This run uses the IHP SG13G2 PDK with a modified .lib file. The gates' delay, capacitance and power values were changed, so the results differ from those of the original IHP SG13G2. The other PDK files (.lef, .gds, wire RC) are unchanged.

--- src/rtl/tivi_pkg.sv ---
// tivi_pkg: shared VRAM geometry defaults and the arbiter slot-owner encoding.
package tivi_pkg;

    localparam int VRAM_AW_DEF = 14;
    localparam int VRAM_DW_DEF = 8;

    typedef enum logic [1:0] {IDLE, VID_RD, CPU_WR, CPU_RD} slot_e;

endpackage

--- src/rtl/vram_arbiter.sv ---
// vram_arbiter: one-access-per-clock VRAM arbiter between display fetch, CPU write buffer and CPU read latch.
// Define VRAM_ARB_WRITE_BYPASS_EN to forward writes hitting the latched address straight into vdata_in.
module vram_arbiter
    import tivi_pkg::*;
#(
    parameter int VRAM_AW = VRAM_AW_DEF,
    parameter int VRAM_DW = VRAM_DW_DEF
) (
    input  logic               clk,
    input  logic               reset,
    input  logic [VRAM_AW-1:0] cpu_addr,
    input  logic [VRAM_DW-1:0] cpu_wdata,
    input  logic               cpu_wren,
    output logic [VRAM_DW-1:0] vdata_in,
    output logic               vdata_valid,
    input  logic               vid_req,
    input  logic [VRAM_AW-1:0] vid_addr,
    output logic               vid_ack,
    output logic [VRAM_DW-1:0] vid_data,
    output logic               vid_data_valid,
    output logic [VRAM_AW-1:0] ram_addr,
    output logic [VRAM_DW-1:0] ram_wdata,
    output logic               ram_we,
    input  logic [VRAM_DW-1:0] ram_rdata
);

    slot_e               slot, prev_slot_q;
    logic                wb_full_q, rd_pend_q, vid_pend_q, lat_valid_q, lat_valid_d;
    logic [VRAM_AW-1:0]  wb_addr_q, rd_addr_q, lat_addr_q, lat_addr_d;
    logic [VRAM_DW-1:0]  wb_data_q, vdata_q, vdata_d;
    logic                stale, need_rd, wr_hit, cap_ok;

    assign stale   = !(lat_valid_q && cpu_addr == lat_addr_q);
    // A read already in flight for the current pointer will land next cycle; no duplicate fetch.
    assign need_rd = stale && !(rd_pend_q && rd_addr_q == cpu_addr);

    assign slot = reset                               ? IDLE
                : (vid_req && prev_slot_q != VID_RD)  ? VID_RD
                : wb_full_q                           ? CPU_WR
                : need_rd                             ? CPU_RD
                : vid_req                             ? VID_RD
                :                                       IDLE;

    assign ram_we    = slot == CPU_WR;
    assign vid_ack   = slot == VID_RD;
    assign ram_addr  = slot == VID_RD ? vid_addr
                     : slot == CPU_WR ? wb_addr_q
                     : slot == CPU_RD ? cpu_addr
                     :                  '0;
    assign ram_wdata = ram_we ? wb_data_q : '0;

    assign vid_data_valid = vid_pend_q && !reset;
    assign vid_data       = vid_data_valid ? ram_rdata : '0;
    assign vdata_in       = vdata_q;
    assign vdata_valid    = !reset && !stale;

    // A write landing on the address being captured this cycle must still win over the old read data.
    assign lat_addr_d = rd_pend_q ? rd_addr_q : lat_addr_q;
    assign wr_hit     = ram_we && wb_addr_q == lat_addr_d;
    assign cap_ok     = rd_pend_q ? cpu_addr == rd_addr_q : lat_valid_q;
`ifdef VRAM_ARB_WRITE_BYPASS_EN
    assign lat_valid_d = cap_ok;
    assign vdata_d     = wr_hit ? wb_data_q : rd_pend_q ? ram_rdata : vdata_q;
`else
    assign lat_valid_d = cap_ok && !wr_hit;
    assign vdata_d     = rd_pend_q ? ram_rdata : vdata_q;
`endif

    always_ff @(posedge clk) begin
        if (reset) begin
            prev_slot_q <= IDLE;
            wb_full_q   <= 1'b0;
            wb_addr_q   <= '0;
            wb_data_q   <= '0;
            rd_pend_q   <= 1'b0;
            rd_addr_q   <= '0;
            vid_pend_q  <= 1'b0;
            lat_valid_q <= 1'b0;
            lat_addr_q  <= '0;
            vdata_q     <= '0;
        end else begin
            prev_slot_q <= slot;
            wb_full_q   <= cpu_wren || (wb_full_q && slot != CPU_WR);
            if (cpu_wren) begin
                wb_addr_q <= cpu_addr;
                wb_data_q <= cpu_wdata;
            end
            rd_pend_q   <= slot == CPU_RD;
            rd_addr_q   <= cpu_addr;
            vid_pend_q  <= slot == VID_RD;
            lat_valid_q <= lat_valid_d;
            lat_addr_q  <= lat_addr_d;
            vdata_q     <= vdata_d;
        end
    end

endmodule
--- config.mk ---
export PLATFORM = ihp-sg13g2
export DESIGN_NAME = vram_arbiter
export DESIGN_NICKNAME = d
export VERILOG_FILES = /design/src/rtl/tivi_pkg.sv /design/src/rtl/vram_arbiter.sv
export SDC_FILE = /design/constraint.sdc
export NUM_CORES = 1
export LEC_CHECK = 0
export BUFFER_PORTS_ARGS = -buffer_cell sg13g2_buf_1
export CAP_MARGIN = 20
export CELL_PAD_IN_SITES_DETAIL_PLACEMENT = 0
export CELL_PAD_IN_SITES_GLOBAL_PLACEMENT = 2
export CORE_UTILIZATION = 35
export DETAILED_ROUTE_END_ITERATION = 6
export LIB_FILES = /design/modified/sg13g2_stdcell_typ_1p20V_25C.lib
export PLACE_DENSITY = 0.93
export SYNTH_ARGS = -nofsm -noshare
export SYNTH_HDL_FRONTEND = slang
export SYNTH_SLANG_ARGS = --single-unit
--- constraint.sdc ---
create_clock -name clk -period 2.15 [get_ports clk]
set_input_delay 0.3225 -clock clk [delete_from_list [all_inputs] [get_ports clk]]
set_output_delay 0.3225 -clock clk [all_outputs]
set_load 0.1 [all_outputs]
--- ihp-sg13g2_excerpts/config.mk ---
# Some lines of ihp-sg13g2/config.mk
# A value set with ?= is a default, which the design's own settings replace.
export DONT_USE_CELLS += \
sg13g2_lgcp_1 \
sg13g2_sighold \
sg13g2_slgcp_1 \
sg13g2_dfrbp_2
export IO_PLACER_V ?= Metal2
export IO_PLACER_H ?= Metal3
export CORE_MARGIN ?= 17.5
export PLACE_DENSITY ?= 0.65
export MIN_ROUTING_LAYER    ?= Metal2
export MAX_ROUTING_LAYER    ?= Metal5
--- ihp-sg13g2_excerpts/tech.lef ---
# Some lines of ihp-sg13g2/lef/sg13g2_tech.lef
LAYER Metal1
  TYPE ROUTING ;
  DIRECTION HORIZONTAL ;
  PITCH 0.42 ;
  WIDTH 0.16 ;
END Metal1
LAYER Metal2
  TYPE ROUTING ;
  DIRECTION VERTICAL ;
  PITCH 0.48 ;
  WIDTH 0.20 ;
END Metal2
LAYER Metal3
  TYPE ROUTING ;
  DIRECTION HORIZONTAL ;
  PITCH 0.42 ;
  WIDTH 0.20 ;
END Metal3
LAYER Metal4
  TYPE ROUTING ;
  DIRECTION VERTICAL ;
  PITCH 0.48 ;
  WIDTH 0.20 ;
END Metal4
LAYER Metal5
  TYPE ROUTING ;
  DIRECTION HORIZONTAL ;
  PITCH 0.42 ;
  WIDTH 0.20 ;
END Metal5
# Some lines of ihp-sg13g2/lef/sg13g2_stdcell.lef
SITE CoreSite
  CLASS CORE ;
  SIZE 0.48 BY 3.78 ;
END CoreSite
--- ihp-sg13g2_excerpts/setRC.tcl ---
# Some lines of ihp-sg13g2/setRC.tcl
# Resistance in kohm and capacitance in pF, per um of wire. Final timing uses extracted values instead.
set_layer_rc -layer Metal2 -resistance 2.53519E-03 -capacitance 1.69121E-04
set_layer_rc -layer Metal3 -resistance 1.54329E-03 -capacitance 1.82832E-04
set_layer_rc -layer Metal4 -resistance 6.31424E-04 -capacitance 1.66454E-04
set_layer_rc -layer Metal5 -resistance 6.84051E-04 -capacitance 8.57431E-05
set_wire_rc -signal -resistance 2.07259E-03 -capacitance 1.73072E-04
set_wire_rc -clock -resistance 2.48603E-03 -capacitance 1.44812E-04
--- ihp-sg13g2_excerpts/modified/cells.lib ---
/* modified .lib: these are not the original PDK's values */
/* Excerpt of the modified library that the flow read. It holds, for a selection of cell families,
   the type with the most total area after synthesis of run 1. It also covers part of the worst
   setup path after layout of run 1. Some of that path's arcs have their delay table, with only the
   index points near the path's slews and loads. Further tables are examples, with their first few
   index points only. Other cells, attributes and tables are omitted. */
/* /design/modified/sg13g2_stdcell_typ_1p20V_25C.lib (modified) */
library (sg13g2_stdcell_typ_1p20V_25C) {
  delay_model : table_lookup;
  capacitive_load_unit (1,pf);
  leakage_power_unit : "1pW";
  time_unit : "1ns";
  voltage_unit : "1V";
  input_threshold_pct_fall : 50;
  input_threshold_pct_rise : 50;
  nom_voltage : 1.2;
  output_threshold_pct_fall : 50;
  output_threshold_pct_rise : 50;
  slew_lower_threshold_pct_fall : 20;
  slew_lower_threshold_pct_rise : 20;
  slew_upper_threshold_pct_fall : 80;
  slew_upper_threshold_pct_rise : 80;
  power_lut_template (POWER_7x7ds1) {
    variable_1 : input_transition_time;
    variable_2 : total_output_net_capacitance;
  }
  lu_table_template (TIMING_DELAY_7x7ds1) {
    variable_1 : input_net_transition;
    variable_2 : total_output_net_capacitance;
  }
  power_lut_template (passive_POWER_7x1ds1) {
    variable_1 : input_transition_time;
  }
  cell (sg13g2_a21oi_1) {
    area : 9.072;
    cell_leakage_power : 135.083;
    pin (Y) {
      direction : "output";
      function : "!((A1*A2)+B1)";
      timing () {
        related_pin : "A1";
        timing_sense : negative_unate;
        timing_type : combinational;
        cell_rise (TIMING_DELAY_7x7ds1) {
          index_1 ("0.0186, 0.0966");
          index_2 ("0.001, 0.0234, 0.039");
          values ( \
            "0.0713035, 0.271629, 0.408479", \
            "0.110425, 0.320966, 0.458461" \
          );
        }
      }
    }
    pin (A1) {
      direction : "input";
      capacitance : 0.00316462;
    }
    pin (A2) {
      direction : "input";
      capacitance : 0.00320196;
    }
    pin (B1) {
      direction : "input";
      capacitance : 0.0030222;
    }
  }
  cell (sg13g2_and2_1) {
    area : 9.072;
    cell_leakage_power : 111.464;
    pin (X) {
      direction : "output";
      function : "(A*B)";
      timing () {
        related_pin : "A";
        timing_sense : positive_unate;
        timing_type : combinational;
        cell_rise (TIMING_DELAY_7x7ds1) {
          index_1 ("0.0186, 0.0966, 0.174");
          index_2 ("0.001, 0.0234, 0.039");
          values ( \
            "0.12265, 0.249902, 0.330752", \
            "0.182201, 0.311253, 0.391963", \
            "0.22128, 0.351861, 0.432989" \
          );
        }
      }
    }
    pin (A) {
      direction : "input";
      capacitance : 0.00200862;
    }
    pin (B) {
      direction : "input";
      capacitance : 0.00200353;
    }
  }
  cell (sg13g2_buf_1) {
    area : 7.2576;
    cell_leakage_power : 82.7377;
    pin (X) {
      direction : "output";
      function : "A";
      timing () {
        related_pin : "A";
        timing_sense : positive_unate;
        timing_type : combinational;
        cell_rise (TIMING_DELAY_7x7ds1) {
          index_1 ("0.174, 0.3294, 0.6408");
          index_2 ("0.001, 0.0234, 0.039");
          values ( \
            "0.119356, 0.196396, 0.246494", \
            "0.152844, 0.23311, 0.283114", \
            "0.197864, 0.286359, 0.335935" \
          );
        }
      }
    }
    pin (A) {
      direction : "input";
      capacitance : 0.00194652;
    }
  }
  cell (sg13g2_dfrbpq_1) {
    area : 48.9888;
    cell_leakage_power : 454.359;
    pin (Q) {
      direction : "output";
      function : "IQ";
    }
    pin (CLK) {
      direction : "input";
      capacitance : 0.00252041;
      internal_power () {
        rise_power (passive_POWER_7x1ds1) {
          index_1 ("0.0186, 0.0966");
          values ( \
            "0.0104945, 0.0101275" \
          );
        }
      }
    }
    pin (D) {
      direction : "input";
      capacitance : 0.00129185;
    }
    pin (RESET_B) {
      direction : "input";
      capacitance : 0.00462886;
    }
    ff (IQ,IQN) {
      clear : "RESET_B'";
      clocked_on : "CLK";
      next_state : "D";
    }
  }
  cell (sg13g2_dfrbpq_2) {
    area : 50.8032;
    pin (Q) {
      direction : "output";
      function : "IQ";
      timing () {
        related_pin : "CLK";
        timing_sense : non_unate;
        timing_type : rising_edge;
        cell_rise (TIMING_DELAY_7x7ds1) {
          index_1 ("0.0186, 0.0966");
          index_2 ("0.001, 0.0468");
          values ( \
            "0.184227, 0.26317", \
            "0.225531, 0.304464" \
          );
        }
      }
    }
    pin (CLK) {
      direction : "input";
      capacitance : 0.00252894;
    }
    pin (D) {
      direction : "input";
      capacitance : 0.00129518;
    }
    pin (RESET_B) {
      direction : "input";
      capacitance : 0.00466896;
    }
    ff (IQ,IQN) {
      clear : "RESET_B'";
      clocked_on : "CLK";
      next_state : "D";
    }
  }
  cell (sg13g2_inv_1) {
    area : 5.4432;
    cell_leakage_power : 68.6735;
    pin (Y) {
      direction : "output";
      function : "!(A)";
      timing () {
        related_pin : "A";
        timing_sense : negative_unate;
        timing_type : combinational;
        cell_rise (TIMING_DELAY_7x7ds1) {
          index_1 ("0.0186, 0.0966, 0.174");
          index_2 ("0.001, 0.0234");
          values ( \
            "0.0259115, 0.10697", \
            "0.0501901, 0.160498", \
            "0.0623187, 0.202898" \
          );
        }
      }
    }
    pin (A) {
      direction : "input";
      capacitance : 0.00289612;
    }
  }
  cell (sg13g2_mux2_1) {
    area : 18.144;
    cell_leakage_power : 258.656;
    pin (X) {
      direction : "output";
      function : "(!S*A0)+(S*A1)";
      timing () {
        related_pin : "A0";
        timing_sense : positive_unate;
        timing_type : combinational;
        cell_rise (TIMING_DELAY_7x7ds1) {
          index_1 ("0.0186, 0.0966");
          index_2 ("0.001, 0.0234, 0.039");
          values ( \
            "0.0816506, 0.154637, 0.200513", \
            "0.118354, 0.191684, 0.23766" \
          );
        }
      }
    }
    pin (A0) {
      direction : "input";
      capacitance : 0.0020298;
    }
    pin (A1) {
      direction : "input";
      capacitance : 0.00210577;
    }
    pin (S) {
      direction : "input";
      capacitance : 0.00368673;
    }
  }
  cell (sg13g2_nand2_1) {
    area : 7.2576;
    cell_leakage_power : 88.5577;
    pin (Y) {
      direction : "output";
      function : "!(A*B)";
      internal_power () {
        related_pin : "B";
        rise_power (POWER_7x7ds1) {
          index_1 ("0.0186, 0.0966, 0.174");
          index_2 ("0.001, 0.0234, 0.039");
          values ( \
            "0.00145779, 0.00156805, 0.00154961", \
            "0.00134379, 0.00146632, 0.0014702", \
            "0.00143073, 0.00142023, 0.00144797" \
          );
        }
      }
    }
    pin (A) {
      direction : "input";
      capacitance : 0.00230874;
    }
    pin (B) {
      direction : "input";
      capacitance : 0.0023825;
    }
  }
  cell (sg13g2_nand4_1) {
    area : 10.8864;
    pin (Y) {
      direction : "output";
      function : "!(A*B*C*D)";
      timing () {
        related_pin : "A";
        timing_sense : negative_unate;
        timing_type : combinational;
        cell_fall (TIMING_DELAY_7x7ds1) {
          index_1 ("0.0186, 0.0966, 0.174");
          index_2 ("0.001, 0.0234");
          values ( \
            "0.0651421, 0.269279", \
            "0.0949435, 0.307231", \
            "0.115941, 0.345129" \
          );
        }
      }
      timing () {
        related_pin : "B";
        timing_sense : negative_unate;
        timing_type : combinational;
        cell_rise (TIMING_DELAY_7x7ds1) {
          index_1 ("0.0186, 0.0966");
          index_2 ("0.001, 0.0234");
          values ( \
            "0.0356175, 0.107909", \
            "0.0682712, 0.157516" \
          );
        }
        cell_fall (TIMING_DELAY_7x7ds1) {
          index_1 ("0.0186, 0.0966");
          index_2 ("0.001, 0.0234, 0.039");
          values ( \
            "0.0811944, 0.284086, 0.423546", \
            "0.110699, 0.320596, 0.460741" \
          );
        }
      }
    }
    pin (A) {
      direction : "input";
      capacitance : 0.00229682;
    }
    pin (B) {
      direction : "input";
      capacitance : 0.00240827;
    }
    pin (C) {
      direction : "input";
      capacitance : 0.00242326;
    }
    pin (D) {
      direction : "input";
      capacitance : 0.00239947;
    }
  }
  cell (sg13g2_nor2b_1) {
    area : 9.072;
    cell_leakage_power : 95.0883;
    pin (Y) {
      direction : "output";
      function : "!(A+!B_N)";
      timing () {
        related_pin : "A";
        timing_sense : negative_unate;
        timing_type : combinational;
        cell_rise (TIMING_DELAY_7x7ds1) {
          index_1 ("0.0186, 0.0966, 0.174");
          index_2 ("0.001, 0.0234");
          values ( \
            "0.0607538, 0.289111", \
            "0.100197, 0.349779", \
            "0.12146, 0.407299" \
          );
        }
      }
    }
    pin (A) {
      direction : "input";
      capacitance : 0.00292348;
    }
    pin (B_N) {
      direction : "input";
      capacitance : 0.00226593;
    }
  }
  cell (sg13g2_o21ai_1) {
    area : 9.072;
    cell_leakage_power : 124.107;
    pin (Y) {
      direction : "output";
      function : "!((A1+A2)*B1)";
      timing () {
        related_pin : "A1";
        timing_sense : negative_unate;
        timing_type : combinational;
        cell_rise (TIMING_DELAY_7x7ds1) {
          index_1 ("0.0186, 0.0966, 0.174");
          index_2 ("0.001, 0.0234, 0.039");
          values ( \
            "0.118978, 0.398056, 0.589152", \
            "0.16972, 0.455737, 0.647336", \
            "0.202714, 0.505102, 0.697402" \
          );
        }
      }
    }
    pin (A1) {
      direction : "input";
      capacitance : 0.00316926;
    }
    pin (A2) {
      direction : "input";
      capacitance : 0.00314016;
    }
    pin (B1) {
      direction : "input";
      capacitance : 0.00301705;
    }
  }
  cell (sg13g2_or4_1) {
    area : 14.5152;
    cell_leakage_power : 121.627;
    pin (X) {
      direction : "output";
      function : "(A+B+C+D)";
      timing () {
        related_pin : "C";
        timing_sense : positive_unate;
        timing_type : combinational;
        cell_fall (TIMING_DELAY_7x7ds1) {
          index_1 ("0.0966, 0.174");
          index_2 ("0.001, 0.0234");
          values ( \
            "0.28396, 0.413132", \
            "0.315582, 0.446017" \
          );
        }
      }
    }
    pin (A) {
      direction : "input";
      capacitance : 0.00199264;
    }
    pin (B) {
      direction : "input";
      capacitance : 0.00192281;
    }
    pin (C) {
      direction : "input";
      capacitance : 0.00189758;
    }
    pin (D) {
      direction : "input";
      capacitance : 0.00183436;
    }
  }
  cell (sg13g2_tiehi) {
    area : 7.2576;
    cell_leakage_power : 60.3887;
    pin (L_HI) {
      direction : "output";
      function : "1";
    }
  }
  cell (sg13g2_xnor2_1) {
    area : 14.5152;
    cell_leakage_power : 216.191;
    pin (Y) {
      direction : "output";
      function : "!(A^B)";
      timing () {
        related_pin : "B";
        timing_sense : non_unate;
        timing_type : combinational;
        cell_rise (TIMING_DELAY_7x7ds1) {
          index_1 ("0.0186, 0.0966");
          index_2 ("0.001, 0.0234");
          values ( \
            "0.061282, 0.234273", \
            "0.0980708, 0.28109" \
          );
        }
      }
      internal_power () {
        related_pin : "B";
        rise_power (POWER_7x7ds1) {
          index_1 ("0.0186, 0.0966, 0.174");
          index_2 ("0.001, 0.0234, 0.039");
          values ( \
            "0.00469325, 0.00467374, 0.00456727", \
            "0.00449431, 0.00458732, 0.00456472", \
            "0.0044976, 0.00459555, 0.0045631" \
          );
        }
      }
    }
    pin (A) {
      direction : "input";
      capacitance : 0.00511583;
    }
    pin (B) {
      direction : "input";
      capacitance : 0.00463036;
    }
  }
}
Results with the modified .lib:
Yosys cells after proc, flatten, opt, wreduce, memory -nomap -nowiden
Index checks and enable logic that the tools add are counted.
W data, S select, Z words.
{ "op_classes": {"n_reduce_logical": 14, "n_eq_ne": 9, "muxes": 12} }
{ "op_table": {"columns": ["cell", "n"], "rows": [
  ["$eq A14 B14 Y1", 4],
  ["$mux W14", 4],
  ["$mux W8", 2],
  ["$logic_and A1 B1 Y1", 9],
  ["$mux W2", 4],
  ["$eq A2 B2 Y1 const B", 2],
  ["$logic_not A1 Y1", 4],
  ["$eq A2 B1 Y1 const B", 1],
  ["$mux W1", 2],
  ["$ne A2 B1 Y1 const B", 1],
  ["$ne A2 B2 Y1 const B", 1],
  ["$logic_or A1 B1 Y1", 1]
]} }
{ "word_totals": {"elab_cells": 45, "regBits": 64, "in_bits": 48, "out_inout_bits": 42} }

Longest topological paths before layout
Gate-level depths: netlist of run 1.
{ "depth": {"word_depth": 12, "depth_mapped": 8, "mapped_depth_nobuf": 5} }

Least setup slack after synthesis of run 1
OpenSTA, ideal clock, no wires.
{ "synth_timing": {"path_type": "in2out", "startpoint": "in cpu_addr[7]", "endpoint": "out vid_ack", "t_arrival_ns": 2.519, "n_path_buf": 1, "required_time_ns": 1.827, "slack_ns": -0.692, "stages": 6, "cell_sequence": "buf_2 > xnor2_1 > nand4_1 > nor4_2 > o21ai_1 > a21oi_1"} }
{ "synth_via": {"elab_chain_len": 9, "elab_cells_between_ends": 12, "cone_classes": "3 x eq/ne; 4 x mux; 5 x reduce/logical"} }
{ "synth_lines": {"columns": ["element", "line_no", "source"], "rows": [
  ["start, declared", "vram_arbiter.sv:11", "input logic [VRAM_AW-1:0] cpu_addr,"],
  ["$eq A14 B14 Y1 (on tied branches)", "vram_arbiter.sv:33, vram_arbiter.sv:35", null],
  ["$logic_and A1 B1 Y1 (on tied branches)", "vram_arbiter.sv:33, vram_arbiter.sv:35", null],
  ["$logic_not A1 Y1 (on tied branches)", "vram_arbiter.sv:33, vram_arbiter.sv:35", null],
  ["$logic_and A1 B1 Y1 (*)", "vram_arbiter.sv:35", "assign need_rd = stale && !(rd_pend_q && rd_addr_q == cpu_addr);"],
  ["$mux W2 (*)", "vram_arbiter.sv:40", ": need_rd ? CPU_RD"],
  ["$mux W2 (*)", "vram_arbiter.sv:39", ": wb_full_q ? CPU_WR"],
  ["$mux W2 (*)", "vram_arbiter.sv:38", ": (vid_req && prev_slot_q != VID_RD) ? VID_RD"],
  ["$mux W2 (*)", "vram_arbiter.sv:37", "assign slot = reset ? IDLE"],
  ["$eq A2 B1 Y1 (*)", "vram_arbiter.sv:45", "assign vid_ack = slot == VID_RD;"],
  ["end, declared", "vram_arbiter.sv:18", "output logic vid_ack,"]
]} }
Mark *: on every way between the ends. The rest lies on a longest branch, timed or not.

Final worst setup path of run 1
{ "layout_timing": {"startpoint": "reg rd_addr_q[13]", "endpoint": "out ram_addr[2]"} }
{ "layout_via": {"elab_chain_len": 12, "elab_cells_between_ends": 14, "cone_classes": "4 x eq/ne; 7 x mux; 3 x reduce/logical"} }
{ "layout_lines": {"columns": ["element", "line_no", "source"], "rows": [
  ["start, declared", "vram_arbiter.sv:29", "logic [VRAM_AW-1:0] wb_addr_q, rd_addr_q, lat_addr_q, lat_addr_d;"],
  ["start signal, assigned", "vram_arbiter.sv:89", "rd_addr_q <= cpu_addr;"],
  ["$eq A14 B14 Y1 (*)", "vram_arbiter.sv:35", null],
  ["$logic_and A1 B1 Y1 (*)", "vram_arbiter.sv:35", null],
  ["$logic_not A1 Y1 (*)", "vram_arbiter.sv:35", null],
  ["$logic_and A1 B1 Y1 (*)", "vram_arbiter.sv:35", null],
  ["$mux W2 (*)", "vram_arbiter.sv:40", null],
  ["$mux W2 (*)", "vram_arbiter.sv:39", null],
  ["$mux W2 (*)", "vram_arbiter.sv:38", null],
  ["$mux W2 (*)", "vram_arbiter.sv:37", null],
  ["$eq A2 B2 Y1", "vram_arbiter.sv:48", ": slot == CPU_RD ? cpu_addr"],
  ["$mux W14", "vram_arbiter.sv:48", null],
  ["$mux W14", "vram_arbiter.sv:47", ": slot == CPU_WR ? wb_addr_q"],
  ["$mux W14 (*)", "vram_arbiter.sv:46", "assign ram_addr = slot == VID_RD ? vid_addr"],
  ["end, declared", "vram_arbiter.sv:21", "output logic [VRAM_AW-1:0] ram_addr,"]
]} }
Marked as above.

Cells and area after synthesis of run 1, for the excerpt's cell types
{ "synth_cells_by_type": {"columns": ["cell_type", "n", "area_um2"], "rows": [
  ["dfrbpq_1", 64, 3135.3],
  ["nand2_1", 81, 587.9],
  ["xnor2_1", 37, 537.1],
  ["nand4_1", 42, 457.2],
  ["a21oi_1", 33, 299.4],
  ["nor2b_1", 32, 290.3],
  ["mux2_1", 14, 254.0],
  ["buf_1", 31, 225.0],
  ["and2_1", 16, 145.2],
  ["o21ai_1", 15, 136.1],
  ["inv_1", 17, 92.5],
  ["or4_1", 2, 29.0],
  ["tiehi", 1, 7.3],
  ["types not in the excerpt (11)", 62, 626.0],
  ["total", 447, 6822.1]
]} }

Slew, load and delay along the final worst setup path of run 1
Loads are pin plus wire capacitance. Wire resistance can move a delay away from a plain table lookup.
{ "layout_path_start": {"path_type": "reg2out", "launch_clock_arrival_ns": 0.3167} }
{ "layout_path_arcs": {"columns": ["cell_type", "pins", "edges", "input_wire_delay_ns", "input_transition_ns", "load_pF", "cell_delay_ns", "t_out_ns"], "rows": [
  ["dfrbpq_2", "CLK->Q", "rise->rise", 0.0000, 0.0304, 0.0112, 0.2079, 0.5246],
  ["xnor2_1", "B->Y", "rise->rise", 0.0002, 0.0404, 0.0172, 0.1986, 0.7234],
  ["buf_1", "A->X", "rise->rise", 0.0003, 0.2243, 0.0063, 0.1488, 0.8725],
  ["nand4_1", "A->Y", "rise->fall", 0.0001, 0.0480, 0.0040, 0.1046, 0.9773],
  ["or4_1", "C->X", "fall->fall", 0.0000, 0.1045, 0.0198, 0.3952, 1.3726],
  ["buf_8", "A->X", "fall->fall", 0.0004, 0.1471, 0.0302, 0.1459, 1.5189],
  ["nand4_1", "B->Y", "fall->rise", 0.0002, 0.0357, 0.0055, 0.0580, 1.5771],
  ["nand4_1", "B->Y", "rise->fall", 0.0001, 0.0718, 0.0149, 0.2303, 1.8074],
  ["buf_8", "A->X", "fall->fall", 0.0003, 0.2286, 0.1042, 0.2019, 2.0096]
]} }
{ "layout_capture": {"t_arrival_ns": 2.0115, "required_time_ns": 1.8275, "slack_ns": -0.1840} }

Results with the modified .lib:
==> metrics, run 1 <==
drt first pass iters=4; Synth Cell Area=0.00682 mm²; min cycle time layout=2.33 ns; fillers=1118; num rows=36; maximum clock rate=0.428 GHz; Worst-Skew Late Latency=0.32 ns; final worst slack=-0.184 ns; total track usage=0.0742; leak pwr=648 nW; Max IR drop VDD=5.77 mV; cells after synthesis=447; commonest non-fill, non-tap cell in the layout=buf_1; CTS Buffer Depth=2; number of max-cap violations=0; Final Setup Violations=15; CTS tree=built; Required @ worst endpoint=1.83 ns; initial antenna violation count=0; chip width=175 µm; DR iter-0 viols=180; Multi-input gate area=0.00329 mm²; Post-DRT Antenna Nets=0; Setup CP Type=register to output port; largest net degree at the start of global routing=17; worst-margin pin slew=0.494 ns; core area=0.0189 mm²; total CTS buffers=17; Nets=714; status=complete, but fails checks; DRC viols=0; Vias=3628; Mean Syn Cell Area=15.3 µm²; commonest cells after routing, fill and taps aside=buf_1, nand2_1, tiehi; Max FO, Critical Path=7; hpwl dp=13.4 mm; die area=0.0305 mm²; Clk pin slew, worst setup/hold paths=0.03 ns; Hold Fails Final Rpt=0; Post-Place Cells=641; Root Driver=buf_8; IO buf count=89; Crit. End Element=output port; Ys Warns=1; layout cell share with drive strength beyond 1=0.134; clock sinks=64; Cell variety after synth=24; grt total ovfl=0; RD Place Congestion=0.540; hold buffers post-CTS=0; hold slack=0.226 ns; Initial Utilization=0.360; #FFs+latches synth=64; Storage cell area=0.00314 mm²; CP arrival=2.01 ns; min-delay worst type=input port to register; Area Overhead vs Synth=40.7%; violated checks=fanout limit, setup timing; vias in the first global route=3750; pins over their fanout limit=1; drt total wl=16.3 mm; Critical Path Start Type=register; PD cells=330 mW/mm²; Ant. Diodes=0; H-tree lvl count=4; DR WL/cell=24.5 µm; unrepaired setup endpoints after global routing=yes; Layout Cells excl Fill=664; first-pass GRT wire length=25.4 mm; Max Slew Vio Count=0; Final Skew=0.00484 ns; Worst slew margin=0.803; register area share after synthesis=0.460; DR vias/cell=5.46; Tcrit/Tclk final=1.09; Die Y=175 µm; n_taps=0; I/O pin count=90
where the power goes:
part	internal, mW	switching [mW]	total (mW)
combinational	0.129	0.291	0.420
sequential	1.59	0.0218	1.61
clock	0.744	0.387	1.13
cell families (layout without fill, tap and decap cells):
family / count (synthesis) / in the layout / share of synthesized area
buffers and inverters: 62 / 216 / 0.0652
AO/OA/AOI/OAI: 51 / 51 / 0.0699
AND/OR/NAND/NOR: 213 / 213 / 0.278
flip-flops: 64 / 64 / 0.460
other: 1 / 64 / 0.00106
XOR/XNOR: 42 / 42 / 0.0894
multiplexers: 14 / 14 / 0.0372
area by class of cell:
cell class | instances | share of cell area
tie | 64 | 0.0484
clock buffer | 17 | 0.0781
sequential | 64 | 0.327
multi-input combinational | 320 | 0.343
inverter | 17 | 0.00964
timing repair buffer | 182 | 0.194
path summary, 6_finish.rpt:
| kind | startpoint | to | slack, ns | cells past startpoint |
|---|---|---|---|---|
| worst min register to register | wb_data_q[2] | wb_data_q[2] | 0.36 | 2 |
| worst max register to register | rd_pend_q | lat_valid_q | 0.21 | 7 |
| worst min-delay path | cpu_wdata[2] | wb_data_q[2] | 0.23 | 3 |
| worst max-delay path | rd_addr_q[13] | ram_addr[2] | -0.18 | 8 |
worst max-delay path, cell delays in order, from the launching register on:
cell and delay (ns):
dfrbpq_2 0.21, xnor2_1 0.20, buf_1 0.15, nand4_1 0.10, or4_1 0.40, buf_8 0.15
nand4_1 0.06, nand4_1 0.23, buf_8 0.20
sequential cells by signal, indices dropped and copies added, names as in the netlist:
name / cells
lat_valid_q: 1
wb_full_q: 1
wb_data_q: 8
prev_slot_q: 2
rd_addr_q: 14
lat_addr_q: 14
rd_pend_q: 1
wb_addr_q: 14
vid_pend_q: 1
vdata_in: 8
stage by stage:
| step | worst slack, ns | setup TNS (ns) | area, µm² | power [mW] | util |
|---|---|---|---|---|---|
| after floorplan | -0.349 | -4.75 | 7530 | 1.91 | - |
| final | -0.184 | -1.88 | 9600 | 3.17 | 0.507 |
| after CTS | -0.140 | -1.79 | 9510 | 3.18 | 0.502 |
| after detailed placement | -0.303 | -4.13 | 8310 | 2.01 | 0.439 |
| after global placement | -0.276 | -3.74 | 8310 | 2.01 | 0.439 |
| after global routing | -0.315 | -4.44 | 9600 | 3.27 | 0.507 |
synth_stat cells:
master	n	area (µm²)
a221oi_1	2	29.0
a21o_1	1	12.7
nand2_1	81	588
nor2_1	4	29.0
o21ai_1	15	136
tiehi	1	7.26
or2_1	1	9.07
inv_1	17	92.5
and2_1	16	145
nor4_2	2	43.5
or4_1	2	29.0
nand4_1	42	457
xnor2_1	37	537
a21oi_1	33	299
nor4_1	2	21.8
xor2_1	5	72.6
nor3_1	14	127
buf_1	31	225
buf_2	14	127
dfrbpq_1	64	3140
nor2b_1	32	290
nand3_1	6	54.4
mux2_1	14	254
nand2b_1	11	99.8
repair_timing:
action,in CTS,in global routing
setup buffers,7,1
setup endpoints to repair,24,25
pin swaps,29,27
gates resized for setup,60,10
per-layer routing:
layer / GRT usage / wire, µm / part of all wire
Metal4: 0.000593 / 352 / 0.022
Metal5: 0 / 8 / 0.00049
Metal2: 0.188 / 8710 / 0.53
Metal3: 0.117 / 7230 / 0.44
No activity file was read; power rests on OpenSTA's default activity.
==> run 2, diff against run 1 <==
- CORE_UTILIZATION: 35 -> 38
- PLACE_DENSITY: 0.93 -> 0.95
- clock period: 2.15 -> 2.7 ns (I/O delays scaled with it)
Results with the modified .lib:
==> metrics, run 2 (synthesis results as in run 1) <==
switch share=0.227; PD cells=249 mW/mm²; grt total ovfl=0; Post-DRT Antenna Nets=0; violated checks=fanout limit; status=complete, but fails checks; Post-Place Cells=608; DR iter-0 viols=127; Clk pin slew, worst setup/hold paths=0.04 ns; first-pass GRT wire length=24.9 mm; commonest non-fill, non-tap cell in the layout=buf_1; leak pwr=605 nW; total CTS buffers=17; Crit. End Element=output port; combinational fraction of design power=0.144; Max FO, Critical Path=6; drt total wl=15.7 mm; number of max-cap violations=0; Die Y=169 µm; largest net degree at the start of global routing=17; Critical Path Start Type=register; Vias=3488; H-tree lvl count=4; Final Setup Violations=0; commonest cells after routing, fill and taps aside=buf_1, nand2_1, dfrbpq_1, tiehi, nand4_1; chip width=169 µm; Psw=0.486 mW; Final Skew=0.00324 ns; Layout Cells excl Fill=630; Top Registers=lat_addr_q (14), rd_addr_q (14), wb_addr_q (14); hpwl dp=12.9 mm; Ant. Diodes=0; vias in the first global route=3728; Hold Fails Final Rpt=0; Initial Utilization=0.386; Required @ worst endpoint=2.30 ns; n_taps=0; die area=0.0286 mm²; Area Overhead vs Synth=26.0%; I/O pin count=90; DRC viols=0; hold buffers post-CTS=0; num rows=35; DR vias/cell=5.54; Max IR drop VDD=5.70 mV; min cycle time layout=2.54 ns; clock power share=0.256; maximum clock rate=0.393 GHz; Nets=680; Power Total=2.14 mW; Setup CP Type=register to output port; Worst slew margin=0.803; Metal3 Use GR=0.127; RD Place Congestion=0.548; DR WL/cell=25.0 µm; layout cell share with drive strength beyond 1=0.0651; initial antenna violation count=0; Root Driver=buf_4; CTS tree=built; CP arrival=2.14 ns; worst-margin pin slew=0.495 ns; hold slack=0.254 ns; clock sinks=64; core area=0.0177 mm²; total track usage=0.0789; drt first pass iters=4; CTS Buffer Depth=2; Most Crowded Layer GR=Metal2; fillers=1093; Tcrit/Tclk final=0.942; Metal4 Usage GRT=0.00112; IO buf count=89; pins over their fanout limit=1; Pint=1.65 mW; Metal2 GRT Util=0.195; min-delay worst type=input port to register; Max Slew Vio Count=0; Worst-Skew Late Latency=0.37 ns; Fin Setup TNS=0 ns; share of power burned in registers=0.600; R2R setup slack=0.55 ns
[run 2: changes by cell type in the layout (fill, tap and decap cells not counted), sizes merged]
cell and change:
buf -34
[run 2: per-stage QoR]
stage,instance area (µm²),setup WS (ns),util
floorplan,7380,0.00117,-
finish,8590,0.157,0.487
detailed placement,8000,0.0490,0.453
global placement,8000,0.0226,0.453
global route,8590,-0.00333,0.487
CTS,8400,0.0240,0.476
[run 2: critical path, cell delays in order, from the launching register on]
cell and delay (ns):
dfrbpq_1 0.22, xnor2_1 0.19, nand4_1 0.22, nor4_2 0.30
buf_2 0.17, buf_1 0.20, o21ai_1 0.22, nand4_1 0.11
buf_8 0.15
[run 2: metal layers]
layer	part of all wire	wire, µm
Metal2	0.51	8070
Metal3	0.46	7210
Metal4	0.029	464
Metal5	0.000064	1
[run 2: layout make-up]
type | count | area, µm² | area share
tie | 64 | 464 | 0.0541
inverter | 17 | 92.5 | 0.0108
clock buffer | 17 | 392 | 0.0456
multi-input combinational | 320 | 3240 | 0.378
sequential | 64 | 3140 | 0.365
timing repair buffer | 148 | 1260 | 0.147
[run 2: what timing repair did]
| action | CTS | global route |
|---|---|---|
| setup endpoints to repair | 1 | 14 |
| cloned | 0 | 0 |
| setup buffers | 1 | 4 |
| gates resized for setup | 0 | 25 |
| pin swaps | 1 | 6 |
[run 2: final timing paths]
kind / start / endpoint / cells after the start
min reg2reg: wb_data_q[3] / wb_data_q[3] / 2
max: lat_addr_q[9] / ram_addr[4] / 8
max reg2reg: rd_pend_q / lat_valid_q / 7
min: cpu_wdata[7] / wb_data_q[7] / 3
[run 2: power by group through the flow]
stage / Combinational, mW / Sequential, mW / Clock, mW
after floorplan: 0.207 / 1.31 / 0
after global placement: 0.291 / 1.30 / 0
after detailed placement: 0.293 / 1.30 / 0
after CTS: 0.295 / 1.28 / 0.560
after global routing: 0.336 / 1.29 / 0.606
final: 0.307 / 1.28 / 0.547
